### src/rtl/mult_ctrl_pkg.sv
// Shared definitions for the multiplier-sharing controller.
//   state_t     : controller FSM state encoding (IDLE/ISSUE/WAIT/RESP)
//   OPW_DEF     : default operand width; product width is 2*OPW
//   TIMEOUT_DEF : default watchdog limit in WAIT cycles
//   cnt_width() : width of a counter that runs 0..limit-1
package mult_ctrl_pkg;

    typedef enum logic [1:0] {
        ST_IDLE  = 2'd0,
        ST_ISSUE = 2'd1,
        ST_WAIT  = 2'd2,
        ST_RESP  = 2'd3
    } state_t;

    localparam int OPW_DEF     = 8;
    localparam int PW_DEF      = 2 * OPW_DEF;
    localparam int TIMEOUT_DEF = 16;

    function automatic int cnt_width(input int limit);
        return (limit < 3) ? 1 : $clog2(limit);
    endfunction

endpackage

### src/rtl/rr_arbiter.sv
// Round-robin arbiter: picks the first asserted request searching upward
// from ptr_i with wrap-around.
//   req_i   : request vector
//   ptr_i   : index with highest priority this cycle
//   grant_o : one-hot grant (all zero when no request)
//   idx_o   : index of the granted requester
//   any_o   : at least one request present
module rr_arbiter #(
    parameter int NREQ = 4,
    parameter int IW   = (NREQ > 1) ? $clog2(NREQ) : 1
) (
    input  logic [NREQ-1:0] req_i,
    input  logic [IW-1:0]   ptr_i,
    output logic [NREQ-1:0] grant_o,
    output logic [IW-1:0]   idx_o,
    output logic            any_o
);

    logic [IW:0]   pos;
    logic [IW-1:0] cand;
    logic          found;

    always_comb begin
        grant_o = '0;
        idx_o   = '0;
        found   = 1'b0;
        pos     = '0;
        cand    = '0;
        for (int i = 0; i < NREQ; i++) begin
            // one extra bit so ptr + offset cannot overflow before the wrap
            pos = {1'b0, ptr_i} + (IW+1)'(i);
            if (pos >= (IW+1)'(NREQ)) begin
                pos = pos - (IW+1)'(NREQ);
            end
            cand = pos[IW-1:0];
            if (!found && req_i[cand]) begin
                found         = 1'b1;
                grant_o[cand] = 1'b1;
                idx_o         = cand;
            end
        end
        any_o = found;
    end

endmodule

### src/rtl/mult_share_ctrl.sv
// Shares one sequential signed multiplier among NREQ requesters.
// One operation in flight: IDLE (arbitrate) -> ISSUE (start pulse) ->
// WAIT (completion or watchdog) -> RESP (hold result until accepted).
//   clk, rst_n              : clock, asynchronous active-low reset
//   req_valid/req_ready     : per-requester request handshake, one-hot grant
//   req_a/req_b             : packed signed operands, requester i at [i*OPW +: OPW]
//   rsp_valid/rsp_ready     : per-requester response handshake, one-hot valid
//   rsp_product/rsp_err     : shared result bus; err=1 means watchdog abort, product 0
//   mul_start/mul_a/mul_b   : to the multiplier
//   mul_product/mul_ready   : from the multiplier
//   busy                    : controller not in IDLE
//   err_timeout             : sticky watchdog flag, cleared only by reset
module mult_share_ctrl
    import mult_ctrl_pkg::*;
#(
    parameter int NREQ    = 4,
    parameter int OPW     = OPW_DEF,
    parameter int TIMEOUT = TIMEOUT_DEF
) (
    input  logic                  clk,
    input  logic                  rst_n,
    input  logic [NREQ-1:0]       req_valid,
    output logic [NREQ-1:0]       req_ready,
    input  logic [NREQ*OPW-1:0]   req_a,
    input  logic [NREQ*OPW-1:0]   req_b,
    output logic [NREQ-1:0]       rsp_valid,
    input  logic [NREQ-1:0]       rsp_ready,
    output logic [2*OPW-1:0]      rsp_product,
    output logic                  rsp_err,
    output logic                  mul_start,
    output logic [OPW-1:0]        mul_a,
    output logic [OPW-1:0]        mul_b,
    input  logic [2*OPW-1:0]      mul_product,
    input  logic                  mul_ready,
    output logic                  busy,
    output logic                  err_timeout
);

    localparam int PW = 2 * OPW;
    localparam int IW = (NREQ > 1) ? $clog2(NREQ) : 1;
    localparam int CW = cnt_width(TIMEOUT);

    state_t                 state_q;
    logic [IW-1:0]          rr_ptr_q;
    logic [IW-1:0]          rr_ptr_d;
    logic [IW-1:0]          owner_q;
    logic signed [OPW-1:0]  a_q;
    logic signed [OPW-1:0]  b_q;
    logic signed [PW-1:0]   prod_q;
    logic                   err_q;
    logic                   err_timeout_q;
    logic [CW-1:0]          wait_cnt_q;

    logic [NREQ-1:0]        gnt;
    logic [IW-1:0]          gnt_idx;
    logic                   gnt_any;
    logic signed [OPW-1:0]  sel_a_d;
    logic signed [OPW-1:0]  sel_b_d;

    rr_arbiter #(
        .NREQ (NREQ),
        .IW   (IW)
    ) u_arb (
        .req_i   (req_valid),
        .ptr_i   (rr_ptr_q),
        .grant_o (gnt),
        .idx_o   (gnt_idx),
        .any_o   (gnt_any)
    );

    // Operand mux driven by the one-hot grant
    always_comb begin
        sel_a_d = '0;
        sel_b_d = '0;
        for (int i = 0; i < NREQ; i++) begin
            if (gnt[i]) begin
                sel_a_d = req_a[i*OPW +: OPW];
                sel_b_d = req_b[i*OPW +: OPW];
            end
        end
    end

    assign rr_ptr_d = (gnt_idx == IW'(NREQ - 1)) ? '0 : gnt_idx + IW'(1);

    always_ff @(posedge clk or negedge rst_n) begin
        if (!rst_n) begin
            state_q       <= ST_IDLE;
            rr_ptr_q      <= '0;
            owner_q       <= '0;
            a_q           <= '0;
            b_q           <= '0;
            prod_q        <= '0;
            err_q         <= 1'b0;
            err_timeout_q <= 1'b0;
            wait_cnt_q    <= '0;
        end else begin
            case (state_q)
                ST_IDLE: begin
                    if (gnt_any) begin
                        owner_q  <= gnt_idx;
                        a_q      <= sel_a_d;
                        b_q      <= sel_b_d;
                        rr_ptr_q <= rr_ptr_d;
                        state_q  <= ST_ISSUE;
                    end
                end
                ST_ISSUE: begin
                    wait_cnt_q <= '0;
                    state_q    <= ST_WAIT;
                end
                ST_WAIT: begin
                    // mul_ready is only trusted here: it is stale during the start cycle
                    if (mul_ready) begin
                        prod_q  <= mul_product;
                        err_q   <= 1'b0;
                        state_q <= ST_RESP;
                    end else if (wait_cnt_q == CW'(TIMEOUT - 1)) begin
                        prod_q        <= '0;
                        err_q         <= 1'b1;
                        err_timeout_q <= 1'b1;
                        state_q       <= ST_RESP;
                    end else begin
                        wait_cnt_q <= wait_cnt_q + CW'(1);
                    end
                end
                ST_RESP: begin
                    if (rsp_ready[owner_q]) begin
                        state_q <= ST_IDLE;
                    end
                end
                default: state_q <= ST_IDLE;
            endcase
        end
    end

    // Grant is combinational in IDLE; forced low while reset is held
    assign req_ready   = (rst_n && state_q == ST_IDLE) ? gnt : '0;
    assign rsp_valid   = (state_q == ST_RESP) ? (NREQ'(1) << owner_q) : '0;
    assign rsp_product = prod_q;
    assign rsp_err     = err_q;
    assign mul_start   = (state_q == ST_ISSUE);
    assign mul_a       = a_q;
    assign mul_b       = b_q;
    assign busy        = (state_q != ST_IDLE);
    assign err_timeout = err_timeout_q;

endmodule

### config.mk
export PLATFORM = asap7
export DESIGN_NAME = mult_share_ctrl
export DESIGN_NICKNAME = d
export VERILOG_FILES = /design/src/rtl/mult_ctrl_pkg.sv /design/src/rtl/rr_arbiter.sv /design/src/rtl/mult_share_ctrl.sv
export SDC_FILE = /design/constraint.sdc
export NUM_CORES = 1
export LEC_CHECK = 0
export ABC_AREA = 1
export BUFFER_PORTS_ARGS = -buffer_cell BUFx2_ASAP7_75t_R
export CAP_MARGIN = 10
export CORE_MARGIN = 0.5
export CORE_UTILIZATION = 52
export CORNER = WC
export DETAILED_ROUTE_END_ITERATION = 6
export GPL_TIMING_DRIVEN = 0
export HOLD_SLACK_MARGIN = 10.0
export PLACE_DENSITY = 0.82
export SLEW_MARGIN = 15
export SYNTH_ARGS = -nofsm -noshare
export SYNTH_HDL_FRONTEND = slang
export SYNTH_SLANG_ARGS = --single-unit
### constraint.sdc
# times in ps, capacitances in fF
create_clock -name clk -period 690 [get_ports clk]
set_input_delay 103.5 -clock clk [delete_from_list [all_inputs] [get_ports clk]]
set_output_delay 103.5 -clock clk [all_outputs]
set_load 2 [all_outputs]
==> results of run 1 <==
==> routing by layer <==
metal	vias to the layer above	global-route usage [%]	wire [µm]
M3	287	25.7	561
M5	0	2.81	39
M2	2166	25.2	363
M6	0	0	0
M7	-	0	0
M4	69	3.36	128
M1	1619	-	-
==> Yosys cell counts, drive strengths merged (6+ instances only) <==
cell / instances / area, µm²
AO22: 16 / 2.10
NAND2: 37 / 3.41
OAI21: 41 / 4.78
AND3: 13 / 1.25
BUF: 22 / 2.07
NOR3: 17 / 2.73
AND2: 8 / 0.700
INV: 75 / 3.38
DFFASRHQN: 44 / 16.7
AO21: 6 / 0.525
NOR2: 59 / 5.51
AOI21: 37 / 4.32
==> logic make-up (layout without fill, tap and decap cells) <==
group	after synthesis	count (layout)
simple gates	139	139
buf+inv	97	262
other cells	1	44
compound gates	110	110
flops	44	44
xor+xnor	3	3
==> state kept, by name, summed over array words and instances, names as in the netlist <==
signal / cells
rsp_product: 16
mul_a: 8
mul_b: 8
wait_cnt_q: 4
owner_q: 2
rr_ptr_q: 2
state_q: 2
err_timeout: 1
rsp_err: 1
==> worst paths after layout <==
path                                 from  depth (start not counted)             end
max                           rr_ptr_q[0]                         11    req_ready[3]
min                        mul_product[9]                          2  rsp_product[9]
max reg2reg                   rr_ptr_q[0]                         14        mul_b[7]
min reg2reg                 wait_cnt_q[0]                          1   wait_cnt_q[0]
max in group asynchronous           rst_n                          1        mul_b[4]
min in group asynchronous           rst_n                          1  rsp_product[9]
==> what timing repair did <==
action | CTS | global route
endpoints found under the setup margin | 4 | 4
endpoints found under the hold margin | 0 | 0
resized for setup | 19 | 16
setup buffers | 23 | 7
pin swaps | 11 | 17
==> final cells by class <==
| class | instances | share of cell area, % |
|---|---|---|
| buffer | 15 | 2.59 |
| tie | 44 | 2.87 |
| multi-input combinational | 252 | 42.0 |
| inverter | 75 | 5.12 |
| timing repair buffer | 164 | 18.4 |
| sequential | 44 | 24.9 |
| clock inverter | 3 | 0.414 |
| tap | 72 | 3.13 |
| clock buffer | 5 | 0.544 |
==> metrics by stage <==
step	worst slack [ps]	std cells	area, µm²	hold slack, ps
global placement	12.0	643	63.5	94.6
CTS	-1.11	670	66.0	34.4
floorplan	77.2	437	51.7	75.3
detailed placement	3.41	643	63.6	98.1
finish	11.5	674	67.0	35.6
global route	-11.8	674	67.0	30.6
==> report_power, final <==
group	switching, mW	total (mW)	internal, mW	leakage (nW)
Combinational	0.272	0.461	0.188	540
Sequential	0.0106	0.110	0.0995	104
Clock	0.0209	0.0289	0.00798	9.31
==> results.yml, run 1 <==
outcome:
  result_of_the_run: "complete, no violations"
clock_network:
  ctsRootBufferMaster: "BUFx2"
  clock_tree_from_tritoncts: "built"
  worstSkewPairLatency_ps: 85
  clkSinkCount: 44
  clk_pin_slew_worst_paths_ps: 67
  cts_hold_buf: 0
  ctsHtreeMaxLevel: 2
  clock_path_buffers: 2
  tritoncts.num_buffers: 5
detailed_routing:
  detail_route.first_pass.iterations: 3
  remaining_drc_errors: 0
  routed_wirelength_um: 1090
  drt-vias-per-instance: 6.14
  routed_via_count: 4141
  number_of_nets_still_failing_antenna_checks_after_routing: 0
  drt-initial-drc-count: 66
  wl_per_cell_um: 1.62
synth:
  synthesis.area_per_instance_um2: 0.126
  synthXorXnorAreaFrac_pct: 0.996
  synth_cells: 394
  synth_comb_area_leader: "simple AND/OR/NAND/NOR gates"
  yosysSeqAreaShare_pct: 33.5
  postSynthRegisterBits: 44
  synth.yosys.warnings: 1
  synth_cell_types: 31
  synth_compound_area_share_pct: 25.8
  netlist_area_um2: 49.8
  synth_adder_area_share_pct: 0
  postSynth.asyncResetShare_pct: 100
  synth_simple_gate_area_share_pct: 28.6
  most_used_flip_flop_cell_after_synthesis: "DFFASRHQNx1"
setup_path:
  path_max_fanout: 7
  critical-path-slowest-cell: "DFFASRHQNx1"
  critical_path.max_stage_delay_ps: 108
  crit_chain: "BUFx6f -> XOR2x2 -> OAI21x1 -> NAND2x1 -> NAND2x1 -> NOR3x1 -> NOR2x2 -> BUFx6f -> NOR2x1 -> AND3x1 -> BUFx3"
  start_to_end_type_of_the_worst_setup_path: "reg -> out"
  regToRegSetupSlack_ps: 76
  worst-endpoint-arrival_ps: 575
  endpoint_kind: "output port"
  worstPathBufferInverterCount: 3
  crit_path_leading_delay_family: "simple AND/OR/NAND/NOR gates"
  critical_path.startpoint_type: "flop"
  worstPathRequired_ps: 587
min_path:
  timing.hold.worst.class: "in -> reg"
power:
  power.static_leakage_nw: 653
  ir_worst_vdd_v: 0.00299
  power.density_cell_area_mw_per_mm2: 8960
  design_power_total_mw: 0.600
die:
  fp.coreArea_um2: 94.5
  placement_rows: 36
  die_height_um: 10.8
  floorplan.initialDensity_pct: 52.7
  die_footprint_um2: 116
  io-pin-count: 135
  fp.dieW_um: 10.8
grt:
  globalRouteTotalUtil_pct: 11.8
  first_global_vias: 4138
  overflow: 0
  global_route_wire_length_before_repair_um: 1760
  maximum_number_of_pins_on_one_net_before_global_route_repair: 49
final_layout:
  flow.area_growth_from_synthesis_pct: 34.5
  drive_above_1_share_pct: 37.7
  filler_cell_count: 510
  num-nets-final: 692
  post-route-util_pct: 70.9
  final_cell_mix: "165 x BUFx2, 71 x INVx1, 50 x NOR2x1"
  multi_input_comb_area_um2: 28.2
  most_common_cell_after_layout_fill_and_taps_aside: "BUFx2"
  antenna_cells_inserted: 0
  regArea_um2: 16.7
placed_design:
  port_buffers: 134
  gp_congestion: 0.531
  post-dp-hpwl_um: 839
sta:
  post-route-min-period_ps: 678
  fin_skew_ps: 8.36
  setup_repair_after_global_routing_missed_its_margin: "true"
  timing.setup.tns_ps: 0
  final_hold_violations: 0
  timing.slew.headroom_pct: 31.6
  slew_viol_final: 0
  fmax_mhz: 1470
  tightestPinTransition_ps: 219
  layout_worst_path_cycle_share_pct: 98.3
  final_report_setup_violation_count: 0
flow_run:
  max_cap_viol_count: 0
(Power assumes the default switching activity.)
==> run 2, diff against run 1 <==
--- a/config.mk
+++ b/config.mk
@@ -14,6 +14,7 @@
 export DETAILED_ROUTE_END_ITERATION = 6
 export GPL_TIMING_DRIVEN = 0
 export HOLD_SLACK_MARGIN = 10.0
+export MAX_ROUTING_LAYER = M5
 export PLACE_DENSITY = 0.82
 export SLEW_MARGIN = 15
 export SYNTH_ARGS = -nofsm -noshare
==> results.yml, run 2 (same netlist as run 1, synthesis figures left out) <==
outcome:
  result_of_the_run: "complete, no violations"
detailed_routing:
  remaining_drc_errors: 0
  number_of_nets_still_failing_antenna_checks_after_routing: 0
  routed.top_layer: "M5"
  dr_wl_m4_um: 117
  wl_per_cell_um: 1.62
  detail_route.first_pass.iterations: 3
  wl_m3_um: 557
  drt-vias-per-instance: 6.05
  drt-initial-drc-count: 68
  routed_via_count: 4076
  detail_route.wirelength.m2_um: 372
  routed_wirelength_um: 1100
setup_path:
  worstPathBufferInverterCount: 5
  path_max_fanout: 7
  r2r-end: "mul_b[7]"
  endpoint_kind: "output port"
  worst-endpoint-arrival_ps: 577
  regToRegSetupSlack_ps: 72
  critical-path-slowest-cell: "DFFASRHQNx1"
  r2r-start: "rr_ptr_q[0]"
  crit_chain: "BUFx6f -> BUFx12f -> OAI21x1 -> NOR2x2 -> AOI21x1 -> BUFx3 -> AND3x4 -> NOR2x2 -> BUFx6f -> NOR2x1 -> AND3x1 -> BUFx3"
  worstPathRequired_ps: 587
  critical_path.max_stage_delay_ps: 108
  crit_path_leading_delay_family: "buffers and inverters"
  start_to_end_type_of_the_worst_setup_path: "reg -> out"
  critical_path.startpoint_type: "flop"
  r2r_cells: 15
min_path:
  hold_path_startpoint: "mul_product[9]"
  timing.hold.worst.class: "in -> reg"
  worstHoldPathCells: 2
  worst_hold_path.endpoint: "rsp_product[9]"
final_layout:
  instances_no_fill: 674
  most_common_cell_after_layout_fill_and_taps_aside: "BUFx2"
  flow.area_growth_from_synthesis_pct: 34.5
  num-nets-final: 692
  filler_cell_count: 510
  antenna_cells_inserted: 0
  post-route-util_pct: 70.9
  drive_above_1_share_pct: 37.7
  largest_reg_flops: 16
  final_cell_mix: "165 x BUFx2, 71 x INVx1, 50 x NOR2x1"
power:
  power.density_cell_area_mw_per_mm2: 8960
  ir_worst_vdd_v: 0.00295
  design_power_total_mw: 0.600
  power.static_leakage_nw: 653
clock_network:
  clock_tree_from_tritoncts: "built"
  cts_hold_buf: 0
  tritoncts.num_buffers: 5
  worstSkewPairLatency_ps: 86
  ctsRootBufferMaster: "BUFx2"
  clkSinkCount: 44
  clk_pin_slew_worst_paths_ps: 67
  clock_path_buffers: 2
  ctsHtreeMaxLevel: 2
grt:
  overflow: 0
  global_route_wire_length_before_repair_um: 1760
  globalRouteTotalUtil_pct: 15.3
  first_global_vias: 4116
  maximum_number_of_pins_on_one_net_before_global_route_repair: 49
sta:
  fmax_mhz: 1470
  timing.setup.tns_ps: 0
  tightestPinTransition_ps: 221
  final_report_setup_violation_count: 0
  slew_viol_final: 0
  layout_worst_path_cycle_share_pct: 98.7
  setup_ws_ps: 9.30
  post-route-min-period_ps: 681
  timing.slew.headroom_pct: 31.0
  fin_skew_ps: 8.28
  setup_repair_after_global_routing_missed_its_margin: "true"
  final_hold_violations: 0
placed_design:
  place_worst_setup_slack_ps: 3.24
  port_buffers: 134
  dpl.cell_count: 643
  post-dp-hpwl_um: 839
  gp_congestion: 0.570
die:
  placement_rows: 36
  die_height_um: 10.8
  io-pin-count: 135
  fp.coreArea_um2: 94.5
  fp.dieW_um: 10.8
  floorplan.initialDensity_pct: 52.7
  die_footprint_um2: 116
flow_run:
  max_cap_viol_count: 0
[run 2: area by class of cell]
class	instances	area [µm²]	area share, %
inverters	75	3.43	5.12
tie cells	44	1.92	2.87
flip-flops and latches	44	16.7	24.9
plain buffers	15	1.74	2.59
repair buffers	164	12.3	18.4
well taps	72	2.10	3.13
clock inverters	3	0.277	0.414
clock buffers	5	0.365	0.544
multi-input cells	252	28.2	42.0
[run 2: metal layers]
layer	GRT usage, %	vias up
M1	-	1619
M2	25.6	2107
M3	25.2	281
M4	3.00	69
M5	3.40	0
M6	-	0
M7	-	-
[run 2: metrics by stage]
step | area [µm²] | hold WS [ps]
3_3_place_gp | 63.5 | 94.6
6_report | 67.0 | 34.6
3_5_place_dp | 63.6 | 98.1
4_1_cts | 66.0 | 34.4
2_1_floorplan | 51.7 | 75.3
5_1_grt | 67.0 | 30.6
[run 2: worst max path at each step]
| stage | startpoint | to | slack, ps | cells past startpoint |
|---|---|---|---|---|
| after global placement | rr_ptr_q[0] | req_ready[2] | 12 | 13 |
| final | rr_ptr_q[0] | req_ready[3] | 9 | 12 |
| after global routing | rr_ptr_q[0] | req_ready[3] | -15 | 12 |
| after CTS | rr_ptr_q[0] | req_ready[0] | -1 | 13 |
| after detailed placement | rr_ptr_q[0] | req_ready[2] | 3 | 14 |
| after floorplan | rr_ptr_q[0] | req_ready[2] | 77 | 13 |
[run 2: worst reg2reg max path: stages, from the launching register on]
cell,delay [ps]
DFFASRHQNx1,108
BUFx6f,44
BUFx12f,34
NAND2x2,20
OAI21x1,25
NOR2x2,22
BUFx3,31
INVx1,14
NOR2x1,25
AND3x1,49
BUFx6f,28
BUFx2,87
OAI21x1,34
NAND2x1,30
NOR2x1,20
AOI21x1,21
[run 2: power breakdown]
group / total (mW) / internal [mW] / switching, mW
combinational: 0.461 / 0.188 / 0.273
sequential: 0.110 / 0.0995 / 0.0106
clock: 0.0289 / 0.00797 / 0.0209
[run 2: what timing repair did]
action | CTS | global route
resized for setup | 19 | 16
setup endpoints to repair | 4 | 4
setup buffers | 23 | 7
pin swaps | 12 | 17
hold endpoints to repair | 0 | 0
